[src/rtl/alu_pkg.sv]
// Shared opcode, FSM-state and flag-index definitions for the pipelined N-bit ALU.
package alu_pkg;

    typedef enum logic [2:0] {
        OP_AND = 3'b000,
        OP_OR  = 3'b001,
        OP_XOR = 3'b010,
        OP_NOT = 3'b011,
        OP_ADD = 3'b100,
        OP_SUB = 3'b101,
        OP_MUL = 3'b110,
        OP_CMP = 3'b111
    } op_e;

    typedef enum logic [1:0] {
        S_IDLE     = 2'd0,
        S_MUL_BUSY = 2'd1,
        S_DONE     = 2'd2
    } state_e;

    // Bit positions inside flags = {overflow, carry, neg, zero}.
    localparam int FLG_ZERO  = 0;
    localparam int FLG_NEG   = 1;
    localparam int FLG_CARRY = 2;
    localparam int FLG_OVF   = 3;

endpackage

[src/rtl/alu_mul_seq.sv]
// Iterative signed shift-add multiplier: one partial product per cycle, WIDTH cycles.
module alu_mul_seq #(
    parameter int WIDTH = 8
) (
    input  logic                 clk,
    input  logic                 rst,
    input  logic                 start,
    input  logic [WIDTH-1:0]     a,
    input  logic [WIDTH-1:0]     b,
    output logic                 busy,
    output logic                 done,
    output logic [2*WIDTH-1:0]   product
);
    localparam int W2 = 2 * WIDTH;
    localparam int CW = $clog2(WIDTH);

    logic [W2-1:0]    mcand_q, acc_q, acc_d, addend;
    logic [WIDTH-1:0] mplier_q;
    logic [CW-1:0]    cnt_q;
    logic             busy_q, last;

    // The multiplier MSB carries weight -2^(WIDTH-1), so the final partial product is subtracted.
    always_comb begin
        last   = (cnt_q == CW'(WIDTH - 1));
        addend = '0;
        if (mplier_q[0]) addend = last ? -mcand_q : mcand_q;
        acc_d  = acc_q + addend;
    end

    always_ff @(posedge clk or posedge rst) begin
        if (rst) begin
            mcand_q  <= '0;
            mplier_q <= '0;
            acc_q    <= '0;
            cnt_q    <= '0;
            busy_q   <= 1'b0;
        end else if (start) begin
            mcand_q  <= {{WIDTH{a[WIDTH-1]}}, a};
            mplier_q <= b;
            acc_q    <= '0;
            cnt_q    <= '0;
            busy_q   <= 1'b1;
        end else if (busy_q) begin
            acc_q    <= acc_d;
            mcand_q  <= mcand_q << 1;
            mplier_q <= mplier_q >> 1;
            cnt_q    <= cnt_q + CW'(1);
            if (last) busy_q <= 1'b0;
        end
    end

    // done marks the cycle whose closing edge completes the product; product is that final sum.
    assign busy    = busy_q;
    assign done    = busy_q && last;
    assign product = acc_d;

endmodule

[src/rtl/alu_nbit_pipe.sv]
// N-bit signed ALU with valid/ready handshakes; MUL runs on the iterative multiplier.
module alu_nbit_pipe
    import alu_pkg::*;
#(
    parameter int WIDTH = 8
) (
    input  logic                      clk,
    input  logic                      rst,
    input  logic                      in_valid,
    output logic                      in_ready,
    input  logic signed [WIDTH-1:0]   A,
    input  logic signed [WIDTH-1:0]   B,
    input  logic                      cin,
    input  logic [2:0]                control,
    output logic                      out_valid,
    input  logic                      out_ready,
    output logic signed [2*WIDTH-1:0] result,
    output logic [3:0]                flags
);
    localparam int W2 = 2 * WIDTH;

    if (WIDTH < 2 || WIDTH > 32) begin : g_bad_width
        $error("alu_nbit_pipe: WIDTH must be in 2..32");
    end

    state_e           state_q;
    logic [W2-1:0]    result_q, alu_res, res_d;
    logic [3:0]       flags_q, flags_d;
    logic [WIDTH-1:0] add_lo, sub_lo;
    logic [WIDTH:0]   add_s, sub_s;
    logic             add_c, sub_b, alu_c, alu_v;
    logic             accept, is_mul, mul_busy, mul_done;
    logic [W2-1:0]    mul_product;

    assign in_ready  = (state_q == S_IDLE) || (state_q == S_DONE && out_ready);
    assign out_valid = (state_q == S_DONE);
    assign accept    = in_valid && in_ready;
    assign is_mul    = (control == OP_MUL);
    assign result    = result_q;
    assign flags     = flags_q;

    // Bit WIDTH of the sign-extended sum equals sign(A) ^ sign(B) ^ unsigned carry/borrow out.
    always_comb begin
        {add_c, add_lo} = {1'b0, A} + {1'b0, B} + {{WIDTH{1'b0}}, cin};
        {sub_b, sub_lo} = {1'b0, A} - {1'b0, B} - {{WIDTH{1'b0}}, cin};
        add_s = {A[WIDTH-1] ^ B[WIDTH-1] ^ add_c, add_lo};
        sub_s = {A[WIDTH-1] ^ B[WIDTH-1] ^ sub_b, sub_lo};
        alu_c = 1'b0;
        alu_v = 1'b0;
        unique case (control)
            OP_AND: alu_res = {{WIDTH{A[WIDTH-1] & B[WIDTH-1]}}, A & B};
            OP_OR:  alu_res = {{WIDTH{A[WIDTH-1] | B[WIDTH-1]}}, A | B};
            OP_XOR: alu_res = {{WIDTH{A[WIDTH-1] ^ B[WIDTH-1]}}, A ^ B};
            OP_NOT: alu_res = {{WIDTH{~A[WIDTH-1]}}, ~A};
            OP_ADD: begin
                alu_res = {{(WIDTH-1){add_s[WIDTH]}}, add_s};
                alu_c   = add_c;
                alu_v   = add_s[WIDTH] ^ add_s[WIDTH-1];
            end
            OP_SUB: begin
                alu_res = {{(WIDTH-1){sub_s[WIDTH]}}, sub_s};
                alu_c   = sub_b;
                alu_v   = sub_s[WIDTH] ^ sub_s[WIDTH-1];
            end
            default: begin
                // MUL never reaches this path's result; COMPARE lands here.
                if (A > B)       alu_res = W2'(1);
                else if (A == B) alu_res = '0;
                else             alu_res = '1;
            end
        endcase
    end

    always_comb begin
        res_d                = mul_done ? mul_product : alu_res;
        flags_d              = '0;
        flags_d[FLG_OVF]     = mul_done ? 1'b0 : alu_v;
        flags_d[FLG_CARRY]   = mul_done ? 1'b0 : alu_c;
        flags_d[FLG_NEG]     = res_d[W2-1];
        flags_d[FLG_ZERO]    = (res_d == '0);
    end

    alu_mul_seq #(.WIDTH(WIDTH)) u_mul (
        .clk     (clk),
        .rst     (rst),
        .start   (accept && is_mul),
        .a       (A),
        .b       (B),
        .busy    (mul_busy),
        .done    (mul_done),
        .product (mul_product)
    );

    always_ff @(posedge clk or posedge rst) begin
        if (rst) begin
            state_q  <= S_IDLE;
            result_q <= '0;
            flags_q  <= '0;
        end else begin
            unique case (state_q)
                S_MUL_BUSY: begin
                    if (mul_done) begin
                        state_q  <= S_DONE;
                        result_q <= res_d;
                        flags_q  <= flags_d;
                    end
                end
                default: begin
                    if (accept) begin
                        if (is_mul) begin
                            state_q <= S_MUL_BUSY;
                        end else begin
                            state_q  <= S_DONE;
                            result_q <= res_d;
                            flags_q  <= flags_d;
                        end
                    end else if (state_q == S_DONE && out_ready) begin
                        state_q <= S_IDLE;
                    end
                end
            endcase
        end
    end

endmodule

[config.mk]
export PLATFORM = asap7
export DESIGN_NAME = alu_nbit_pipe
export DESIGN_NICKNAME = d
export VERILOG_FILES = /design/src/rtl/alu_pkg.sv /design/src/rtl/alu_mul_seq.sv /design/src/rtl/alu_nbit_pipe.sv
export SDC_FILE = /design/constraint.sdc
export NUM_CORES = 1
export LEC_CHECK = 0
export BUFFER_PORTS_ARGS = -buffer_cell BUFx4_ASAP7_75t_R
export CORE_MARGIN = 0.5
export CORE_UTILIZATION = 65
export CORNER = TC
export DETAILED_ROUTE_END_ITERATION = 8
export PLACE_DENSITY = 0.86
export SKIP_LAST_GASP = 1
export SLEW_MARGIN = 5
export SYNTH_ARGS = -nofsm -noshare
export SYNTH_HDL_FRONTEND = slang
export SYNTH_HIERARCHICAL = 1
export SYNTH_MINIMUM_KEEP_SIZE = 0
export SYNTH_SLANG_ARGS = --single-unit
[constraint.sdc]
# times in ps, capacitances in fF
create_clock -name clk -period 1260 [get_ports clk]
set_input_delay 189 -clock clk [delete_from_list [all_inputs] [get_ports clk]]
set_output_delay 189 -clock clk [all_outputs]
set_load 1 [all_outputs]
# [Word level (Yosys, flattened, before mapping)]
# Cells that the tools add are included.
[classes] n_mux=34 order_cmp=1 n_bitwise=12 eq_ne=12 n_reduce_logical=13 addsub=7
[op_table] operator="two-way mux 16 bit" count=13
[op_table] operator="case mux 16 bit (6 select lines)" count=1
[op_table] operator="adder 16 bit" count=1
[op_table] operator="logical NOT 16 bit" count=1
[op_table] operator="two-way mux 4 bit" count=4
[op_table] operator="two-way mux 8 bit" count=2
[op_table] operator="negator 16 bit" count=1
[op_table] operator="equality test 3 bit (second input constant)" count=4
[op_table] operator="two-way mux 2 bit" count=5
[op_table] operator="adder 8 x 8 -> 9 bit" count=1
[op_table] operator="adder 9 x 1 -> 9 bit" count=1
[op_table] operator="subtractor 8 x 8 -> 9 bit" count=1
[op_table] operator="subtractor 9 x 1 -> 9 bit" count=1
[op_table] operator="bitwise AND 8 bit" count=1
[op_table] operator="equality test 8 bit" count=1
[op_table] operator="greater-than comparator 8 bit" count=1
[op_table] operator="NOT 8 bit" count=1
[op_table] operator="bitwise OR 8 bit" count=1
[op_table] operator="bitwise XOR 8 bit" count=1
[op_table] operator="equality test 3 x 2 -> 1 bit (second input constant)" count=2
[op_table] operator="two-way mux 3 bit" count=2
[op_table] operator="two-way mux 1 bit" count=5
[op_table] operator="bitwise XOR 1 bit" count=5
[op_table] operator="logical AND 1 bit" count=4
[op_table] operator="other kinds (17)" count=19
[totals] word_cells=87 regBits=66

# [Logic depth before layout (Yosys ltp)]
# Gate-level depths: netlist (run 1).
[logic_depth] ltp_word=9 ltp_mapped=19

# [Cells and area by module]
# Netlist (run 1), hierarchy kept.
[modules_own_cells] module="alu_mul_seq" area_each_um2=57.883 n_inst=1 cells_each=446
[modules_own_cells] module="alu_nbit_pipe" area_each_um2=42.297 n_inst=1 cells_each=356

# [Worst setup path after synthesis (run 1)]
# OpenSTA, ideal clock, no wires.
[synth_path] path_type="flip-flop to flip-flop" start="reg u_mul.cnt_q[0]" end="reg flags_q[0], in the netlist flags[0]" arrival_ps=642.7 stages_incl_launch_ff=20 path_slack_ps=598.3 setup_time_ps=19.0 period_less_slack_ps=661.7 path_cell_list="DFFASRHQNx1 > OR3x1 > BUFx6f > OR4x1 > NAND2x1 > FAx1 > OR2x2 > OA31x2 > AO33x2 > MAJx2 > AOI211x1 > NOR2x1 > OAI21x1 > XOR2x2 > OR4x1 > OR5x1 > NAND2x1 > AND3x1 > AND5x1 > AO31x2"
[synth_between] elab_chain_cells=9 word_cells_on_any_way=13 classes_between="1 x add/sub; 2 x eq/ne; 7 x mux; 3 x reduce/logical"
[synth_rtl] element="start, declared" line_no="alu_mul_seq.sv:19" rtl="logic [CW-1:0] cnt_q;"
[synth_rtl] element="start signal, assigned" line_no="alu_mul_seq.sv:47" rtl="cnt_q <= cnt_q + CW'(1);"
[synth_rtl] element="equality test 3 bit *" line_no="alu_mul_seq.sv:24" rtl="last = (cnt_q == CW'(WIDTH - 1));"
[synth_rtl] element="two-way mux 16 bit * (2 in series)" line_no="alu_mul_seq.sv:26" rtl="if (mplier_q[0]) addend = last ? -mcand_q : mcand_q;"
[synth_rtl] element="adder 16 bit *" line_no="alu_mul_seq.sv:27" rtl="acc_d = acc_q + addend;"
[synth_rtl] element="via mul_product[12]" line_no="alu_nbit_pipe.sv:33" rtl="logic [W2-1:0] mul_product;"
[synth_rtl] element="two-way mux 16 bit *" line_no="alu_nbit_pipe.sv:75" rtl="res_d = mul_done ? mul_product : alu_res;"
[synth_rtl] element="logical NOT 16 bit *" line_no="alu_nbit_pipe.sv:80" rtl="flags_d[FLG_ZERO] = (res_d == '0);"
[synth_rtl] element="two-way mux 4 bit" line_no="alu_nbit_pipe.sv:110" rtl="if (is_mul) begin"
[synth_rtl] element="two-way mux 4 bit" line_no="alu_nbit_pipe.sv:109" rtl="if (accept) begin"
[synth_rtl] element="two-way mux 4 bit *" line_no="alu_nbit_pipe.sv:100" rtl="unique case (state_q)"
[synth_rtl] element="end signal, assigned" line_no="alu_nbit_pipe.sv:105" rtl="flags_q <= flags_d;"
[synth_rtl] element="end signal, assigned" line_no="alu_nbit_pipe.sv:115" rtl="flags_q <= flags_d;"
[synth_rtl] element="end, declared" line_no="alu_nbit_pipe.sv:28" rtl="logic [3:0] flags_q, flags_d;"
# Mark *: on every way through the listed nets, which the timed path passes. The rest lies on a longest branch. The select of a mux whose other input is x is not followed.
# A chain may end at the register's enable or synchronous reset.

# [Worst setup path in the final report (run 1)]
# Same ends and word-level chain as after synthesis.

==> results of run 1 <==
[critical path: cells and delay by family (launching register included)]
kind,cells,cell delay [ps]
XOR/XNOR,1,32
AND/OR/NAND/NOR,10,436
adder cells (fa/ha/maj),2,66
AO/OA/AOI/OAI,5,141
flip-flops,1,81
[synth_stat cells, types with 19 or more instances]
cell type     n
OA211x2      40
OA21x2       26
AND2x2       40
NAND2x1      59
DFFASRHQNx1  65
AND3x1       38
OR3x1        43
BUFx2        39
AO21x1       72
NOR2x1       37
INVx1        80
AOI21x1      19
XNOR2x2      25
MAJx2        21
OAI21x1      24
[power by group through the flow]
stage	clock network, mW	logic, mW	registers [mW]
2_1_floorplan	0	0.383	0.124
5_1_grt	0.0543	0.431	0.142
4_1_cts	0.0523	0.413	0.140
6_report	0.0525	0.417	0.140
3_3_place_gp	0	0.404	0.140
3_5_place_dp	0	0.411	0.142
[metrics by stage]
stage / utilization / area [um2]
floorplan: - / 103
global placement: 0.700 / 105
detailed placement: 0.700 / 105
CTS: 0.714 / 107
global route: 0.714 / 107
finish: 0.714 / 107
[metal layers]
metal | vias to the layer above | global-route usage
M1 | 2884 | -
M2 | 4309 | 0.326
M3 | 583 | 0.321
M4 | 49 | 0.0277
M5 | 0 | 0.0219
M6 | 0 | 0
M7 | - | 0
[flip-flops by register name, summed over array words and instances (netlist names)]
register,count
u_mul/cnt_q,3
u_mul/acc_q,16
result,15
u_mul/mcand_q,16
state_q,2
u_mul/busy,1
u_mul/mplier_q,8
flags,4
[cell families (layout without fill, tap and decap cells)]
group | after synthesis | count (layout) | share of synthesized area
AO/OA/AOI/OAI | 234 | 234 | 0.273
XOR/XNOR | 47 | 47 | 0.0761
adder cells (fa/ha/maj) | 27 | 27 | 0.0397
buffers and inverters | 137 | 145 | 0.0879
flip-flops | 65 | 65 | 0.246
other | 2 | 65 | 0.000873
AND/OR/NAND/NOR | 290 | 290 | 0.277
[worst paths after layout]
check,start,end,slack (ps),cells after the start
max,u_mul/cnt_q[0],flags[0],482,18
min,result[5],result[5],61,1
max reg2reg,u_mul/cnt_q[0],flags[0],482,18
min reg2reg,result[5],result[5],61,1
max in group asynchronous,rst,u_mul/cnt_q[0],1043,3
min in group asynchronous,rst,u_mul/acc_q[13],169,3
[layout make-up]
type                            instances  area [um2]
Clock inverter                          2       0.190
Clock buffer                           14        1.85
Tap cell                               90        2.62
Timing Repair Buffer                   49        4.94
Multi-Input combinational cell        598        66.6
Fill cell                             756        43.0
Tie cell                               65        2.84
Inverter                               80        3.50
Sequential cell                        65        24.6
==> summary.md, run 1 <==
| Metric | Value |
|---|---|
| Status | completed |
| Routed WL per cell | 2.18 um |
| Worst Skew | 4.59 ps |
| Unrepaired setup endpoints after global routing | no |
| Layout Cells excl Fill | 963 |
| Largest cells by area after synthesis | DFFASRHQNx1, AO21x1, NAND2x1 |
| Worst setup EP type | register |
| CTS Sinks | 65 |
| Placed insts | 947 |
| Yosys cell types | 52 |
| Post-DP HPWL | 1.55 mm |
| Worst-Margin Slew | 248 ps |
| Die height | 13.4 um |
| Yosys warns | 33 |
| Net count, final | 898 |
| Setup violators final | 0 |
| Final worst slack | 482 ps |
| GRT overflow | 0 |
| First-pass GRT wire length | 3.38 mm |
| Vias in the first global route | 7080 |
| Root Driver | BUFx4 |
| Max-cap violations | 0 |
| Clk pwr share | 0.086 |
| Initial Util | 0.667 |
| I/O Pins | 46 |
| Synth Area per Inst | 0.125 um2 |
| Net Sw Frac | 0.445 |
| P_sw | 271 uW |
| Core Region | 150 um2 |
| Gate power share | 0.684 |
| Clock Pin Slew Worst Setup and Hold Paths | 23 ps |
| Worst Path Arrival | 824 ps |
| Most common flop cell mapped by yosys | DFFASRHQNx1 |
| CP required | 1306 ps |
| Full die area | 180 um2 |
| Die Wd | 13.4 um |
| Critical path peak fanout | 29 |
| Design Power | 610 uW |
| CP max stage delay | 119 ps |
| PD cells | 5690 mW/mm2 |
| Top Layer Used | M5 |
| DRT antenna net count | 0 |
| Hold Crit Class | register to register |
| Global placement routability congestion | 0.584 |
| FFs w/ async S/R, synth | 1.00 |
| I/O Buffers | 45 |
| Row Count | 45 |
| Post-synthesis sequential area ratio | 0.246 |
| GR Util All Layers | 0.145 |
| Clock buffer depth | 2 |
| DRT Wirelength | 2.10 mm |
| Final hold slack | 61.4 ps |
| Pre-CTS WS | 493 ps |
| Share of cells above drive strength 1 | 0.317 |
| Synth Register Bits | 65 |
| Synth Instances | 802 |
| Htree depth | 3 |
| TritonCTS clock tree | done |
| Most frequent cells in the layout | INVx1, AO21x1, DFFASRHQNx1, TIEHIx1, NAND2x1 |
| Vias per cell | 8.13 |
| Setup TNS | 0 ps |
| # DRC | 0 |
| Via count | 7825 |
| Largest net degree at the start of global routing | 59 |
| Sequential Power Share | 0.230 |
| Slowest CP cell | OR3x1 |
| Commonest non-fill, non-tap cell in the layout | INVx1 |
| Synth top area share | 0.246 |
| Setup CP Type | register to register |
| Layout area overhead | 7.04% |
| CP Cell Sequence | OR3x1, OR4x1, NAND2x1, FAx1, OR2x2, OA31x2, AO33x2, MAJx2, AOI211x1, NOR2x1, OAI21x1, XOR2x2, OR4x1, OR5x1, NAND2x1, AND3x1, AND5x1, AO31x2 |
| CP Launch Type | register |
| Clock buffers created by TritonCTS | 9 |
| M4 Wirelength | 192 um |
| Relative slew slack | 0.225 |
| Ant. Diodes | 0 |
| Static Leak | 74.1 nW |
| CTS hold repair buffers | 0 |
| Cell taking the most area after synthesis | DFFASRHQNx1 |
| Internal power | 339 uW |
| Tcrit/Tclk final | 0.617 |
| Worst vdd ir | 0.00183 V |
| M2 wire length | 724 um |
| Achievable frequency | 1290 MHz |
| DRT Pass-1 Iters | 4 |
| Post-Syn Area | 100 um2 |
| Final hold violations | 0 |
| Detailed Route Iter0 Violations | 217 |
| Clock latency on the worst-skew pair | 63 ps |
| Setup bufs post-CTS | 0 |
| Fin. max-slew vios | 0 |
| M3 routed WL | 1.15 mm |
| Min cycle time layout | 778 ps |
| Post-CTS sizing | 0 |
Power figures use the tool's default switching activity.
==> run 2, diff against run 1 <==
CORE_UTILIZATION = 56   (was 65)
PLACE_DENSITY = 0.79   (was 0.86)
clock period = 660 ps   (was 1260 ps; I/O delays follow)
==> summary.md, run 2 (synthesis results as in run 1) <==
| Metric | Value |
|---|---|
| Status | completed |
| Bufs and invs on worst path | 0 |
| Initial Util | 0.570 |
| Final hold violations | 0 |
| Commonest non-fill, non-tap cell in the layout | INVx1 |
| Total area of sequential cells | 24.6 um2 |
| Die Wd | 14.4 um |
| Full die area | 207 um2 |
| DRT Pass-1 Iters | 4 |
| Detailed Route Iter0 Violations | 243 |
| Clock buffers created by TritonCTS | 9 |
| M4 GRT Util | 0.0208 |
| Fillers | 1013 |
| Achievable frequency | 1550 MHz |
| Clock latency on the worst-skew pair | 63 ps |
| Fin. max-slew vios | 0 |
| CTS hold repair buffers | 0 |
| Setup TNS | 0 ps |
| Vias per cell | 7.76 |
| GRT busiest layer | M2 |
| Share of cells above drive strength 1 | 0.338 |
| Most frequent cells in the layout | INVx1, AO21x1, DFFASRHQNx1, TIEHIx1, NAND2x1 |
| Setup violators final | 0 |
| Design Power | 1.18 mW |
| I/O Buffers | 45 |
| Max-cap violations | 0 |
| CP Launch Type | register |
| CP Cell Sequence | OR3x2, OR4x1, NAND2x1, FAx1, OR2x2, OA31x2, AO33x2, MAJx2, AOI211x1, NOR2x1, OAI21x1, XOR2x2, OR4x1, OR5x1, NAND2x1, AND3x1, AND5x1, AO31x2 |
| Setup CP Type | register to register |
| Row Count | 49 |
| Min cycle time layout | 646 ps |
| First-pass GRT wire length | 3.31 mm |
| Via count | 7722 |
| Htree depth | 3 |
| Placed Area | 107 um2 |
| Hold Crit Class | register to register |
| TritonCTS clock tree | done |
| Net count, final | 922 |
| GRT overflow | 0 |
| Post-DP HPWL | 1.55 mm |
| Core Region | 176 um2 |
| FF-to-FF setup slack | 14 ps |
| CTS Sinks | 65 |
| Clock Pin Slew Worst Setup and Hold Paths | 21 ps |
| # DRC | 0 |
| CP required | 705 ps |
| DRT antenna net count | 0 |
| Global placement routability congestion | 0.602 |
| Die height | 14.4 um |
| CP max stage delay | 64 ps |
| PD cells | 10800 mW/mm2 |
| Final hold slack | 57.1 ps |
| Post-route cell area | 110 um2 |
| Clock buffer depth | 2 |
| Relative slew slack | 0.279 |
| Worst setup EP type | register |
| Worst-Margin Slew | 231 ps |
| Kind of cell adding the most delay to the critical path | simple AND/OR/NAND/NOR gates |
| GR Util All Layers | 0.123 |
| Static Leak | 77.4 nW |
| Worst vdd ir | 0.00344 V |
| Layout area overhead | 9.42% |
| Worst Skew | 4.51 ps |
| GR Layer Usage M2 | 0.302 |
| Slowest CP cell | DFFASRHQNx1 |
| Ant. Diodes | 0 |
| Area of the multi-input gates | 66.7 um2 |
| GRT M3 Usage | 0.250 |
| Vias in the first global route | 6852 |
| DRT Wirelength | 2.08 mm |
| Util after Layout | 0.624 |
| Largest net degree at the start of global routing | 58 |
| Routed WL per cell | 2.09 um |
| Tcrit/Tclk final | 0.979 |
| Critical path peak fanout | 7 |
| Root Driver | BUFx4 |
| Worst Path Arrival | 691 ps |
| I/O Pins | 46 |
==> run 2: cell count changes in the layout (fill, tap and decap cells not counted), sizes merged <==
cell	delta
BUF	+24
==> run 2: timing repair <==
action / 4_1_cts / 5_1_grt
resized for setup: 0 / 1
endpoints found under the hold margin: 0 / 0
setup buffers: 0 / 6
setup endpoints to repair: 0 / 1
==> run 2: through the flow <==
| stage | setup slack (ps) | std cells |
|---|---|---|
| after global routing | -1.92 | 995 |
| after floorplan | 1.80 | 865 |
| after CTS | 0.482 | 989 |
| after detailed placement | 6.80 | 973 |
| after global placement | 13.4 | 973 |
| final | 13.7 | 995 |
==> run 2: final timing paths <==
check,cells after the start,from,endpoint
min,1,result[5],result[5]
max in group asynchronous,2,rst,u_mul/mcand_q[4]
min reg2reg,1,result[5],result[5]
min in group asynchronous,2,rst,u_mul/acc_q[13]
max,18,u_mul/cnt_q[2],flags[0]
max reg2reg,18,u_mul/cnt_q[2],flags[0]
==> run 2: routing by layer <==
layer / vias up / share of wire / wire length [um]
M7: - / 0 / 0
M6: 0 / 0 / 0
M5: 0 / 0.018 / 38
M4: 36 / 0.083 / 172
M3: 459 / 0.51 / 1060
M2: 4298 / 0.39 / 809
M1: 2929 / - / -
==> run 2: layout make-up <==
class / instances / share of cell area
sequential: 65 / 0.225
clock buffer: 14 / 0.0172
inverter: 80 / 0.0321
clock inverter: 2 / 0.00160
multi-input combinational: 598 / 0.608
tap: 98 / 0.0261
tie: 65 / 0.0259
timing repair buffer: 73 / 0.0642
==> run 2: power breakdown <==
| group | internal (mW) | total (mW) | switching (mW) |
|---|---|---|---|
| Clock | 0.0548 | 0.0998 | 0.0450 |
| Sequential | 0.193 | 0.242 | 0.0487 |
| Combinational | 0.420 | 0.840 | 0.420 |
==> run 3, diff against run 2 <==
PLACE_DENSITY = default   (was 0.79)
PLACE_DENSITY_LB_ADDON = 0.25   (was default)
==> summary.md, run 3 (synthesis results as in run 1) <==
| Metric | Value |
|---|---|
| DRT antenna net count | 0 |
| Clock buffers created by TritonCTS | 9 |
| Worst-Margin Slew | 219 ps |
| Tcrit/Tclk final | 0.974 |
| Global placement routability congestion | 0.601 |
| Largest net degree at the start of global routing | 58 |
| PD cells | 10700 mW/mm2 |
| Max-cap violations | 0 |
| Clk pwr share | 0.077 |
| CTS hold repair buffers | 0 |
| Worst vdd ir | 0.00343 V |
| Row Count | 49 |
| Sequential Power Share | 0.213 |
| R2R Path End | flags[0] |
| Ant. Diodes | 0 |
| Placed insts | 973 |
| CP Cell Sequence | OR3x1, OR4x1, NAND2x1, FAx1, OR2x2, OA31x2, AO33x2, MAJx2, AOI211x1, NOR2x1, OAI21x1, XOR2x2, OR4x1, OR5x1, NAND2x1, AND3x1, AND5x1, AO31x2 |
| Share of cells above drive strength 1 | 0.333 |
| Slowest CP cell | DFFASRHQNx1 |
| Achievable frequency | 1560 MHz |
| First-pass GRT wire length | 3.38 mm |
| Worst Path Arrival | 689 ps |
| Worst Skew | 5.55 ps |
| Net count, final | 917 |
| Internal power | 655 uW |
| Detailed Route Iter0 Violations | 182 |
| Crit path capture | flags[0] |
| # DRC | 0 |
| Die height | 14.4 um |
| CP max stage delay | 64 ps |
| CP required | 706 ps |
| Setup crit start | u_mul/cnt_q[2] |
| Status | completed |
| Initial Util | 0.570 |
| Vias in the first global route | 7149 |
| Net Sw Frac | 0.439 |
| Setup CP Type | register to register |
| Static Leak | 76.5 nW |
| Vias per cell | 7.80 |
| Full die area | 207 um2 |
| P_sw | 513 uW |
| GR Util All Layers | 0.124 |
| GRT overflow | 0 |
| Clock latency on the worst-skew pair | 64 ps |
| CTS Sinks | 65 |
| Post-DP HPWL | 1.60 mm |
| DRT Pass-1 Iters | 4 |
| Most frequent cells in the layout | INVx1, AO21x1, DFFASRHQNx1, TIEHIx1, NAND2x1 |
| Util after Layout | 0.620 |
| CP Launch Type | register |
| Post-CTS sizing | 0 |
| TritonCTS clock tree | done |
| DRT Wirelength | 2.08 mm |
| Via count | 7724 |
| Worst Reg-to-Reg Cells | 18 |
| Commonest non-fill, non-tap cell in the layout | INVx1 |
| I/O Pins | 46 |
| R2r startpoint | u_mul/cnt_q[2] |
| I/O Buffers | 45 |
| Clock Pin Slew Worst Setup and Hold Paths | 22 ps |
| Core Region | 176 um2 |
| Die Wd | 14.4 um |
| Fin. max-slew vios | 0 |
| FF-to-FF setup slack | 17 ps |
| Worst setup EP type | register |
| Hold-critical path depth | 1 |
| Critical path peak fanout | 3 |
| Layout Cells excl Fill | 990 |
| Setup violators final | 0 |
| Routed WL per cell | 2.10 um |
| Root Driver | BUFx4 |
| Gate power share | 0.711 |
| Htree depth | 3 |
| Clock buffer depth | 2 |
| Hold Crit Class | register to register |
| Setup bufs post-CTS | 0 |
| Setup TNS | 0 ps |
| Relative slew slack | 0.315 |
| Unrepaired setup endpoints after global routing | no |
| Min cycle time layout | 643 ps |
| Layout area overhead | 8.79% |
| Final hold violations | 0 |
==> run 3: changes by cell type in the layout (fill, tap and decap cells not counted) <==
cell,previous run,this run
OR3x1,42,43
BUFx2,0,1
OR3x2,1,0
INVx4,2,0
BUFx8,2,1
BUFx6f,0,1
BUFx3,28,22
INVx3,0,2
INVx5,0,1
BUFx10,3,2
==> run 3: worst min-delay path by stage <==
stage               startpoint                to  slack (ps)
floorplan            result[5]         result[5]          55
global placement     result[5]         result[5]          59
detailed placement   result[5]         result[5]          60
CTS                  result[5]         result[5]          60
global route              A[1]  u_mul/mcand_q[1]          62
finish               result[5]         result[5]          60
==> run 3: cell type report <==
| class | count | area (um2) |
|---|---|---|
| timing repair buffer | 68 | 6.66 |
| sequential | 65 | 24.6 |
| clock buffer | 13 | 1.57 |
| tie | 65 | 2.84 |
| clock inverter | 3 | 0.248 |
| tap | 98 | 2.86 |
| fill | 968 | 66.8 |
| inverter | 80 | 3.51 |
| multi-input combinational | 598 | 66.6 |
==> run 3: power groups by stage <==
stage	Clock (mW)	Sequential (mW)	Combinational, mW
global route	0.0944	0.253	0.866
floorplan	0	0.236	0.731
finish	0.0896	0.249	0.830
detailed placement	0	0.252	0.823
global placement	0	0.250	0.814
CTS	0.0905	0.249	0.827
==> run 3: through the flow <==
step                hold WS, ps  setup slack, ps  cell area [um2]  total power, mW
finish                     60.1             16.9              109             1.17
global route               62.0             1.16              109             1.21
CTS                        59.7             15.3              109             1.17
detailed placement         60.4             20.5              107             1.08
global placement           59.2             28.1              107             1.06
floorplan                  54.8             1.80              103            0.967
==> run 3: layer usage <==
| layer | global-route usage | vias to the layer above | wire (um) |
|---|---|---|---|
| M1 | - | 2918 | - |
| M2 | 0.281 | 4253 | 750 |
| M3 | 0.271 | 512 | 1100 |
| M4 | 0.0208 | 39 | 180 |
| M5 | 0.0268 | 2 | 38 |
| M6 | 0 | 0 | 3 |
| M7 | 0 | - | 0 |
==> run 3: critical path: cells and delay by family (launching register included) <==
kind | cells | cell delay (ps)
AOI/OAI and AO/OA | 5 | 136
adders and majority gates | 2 | 66
and+or+nand+nor | 10 | 327
xor gates and xnor gates | 1 | 32
DFF | 1 | 64
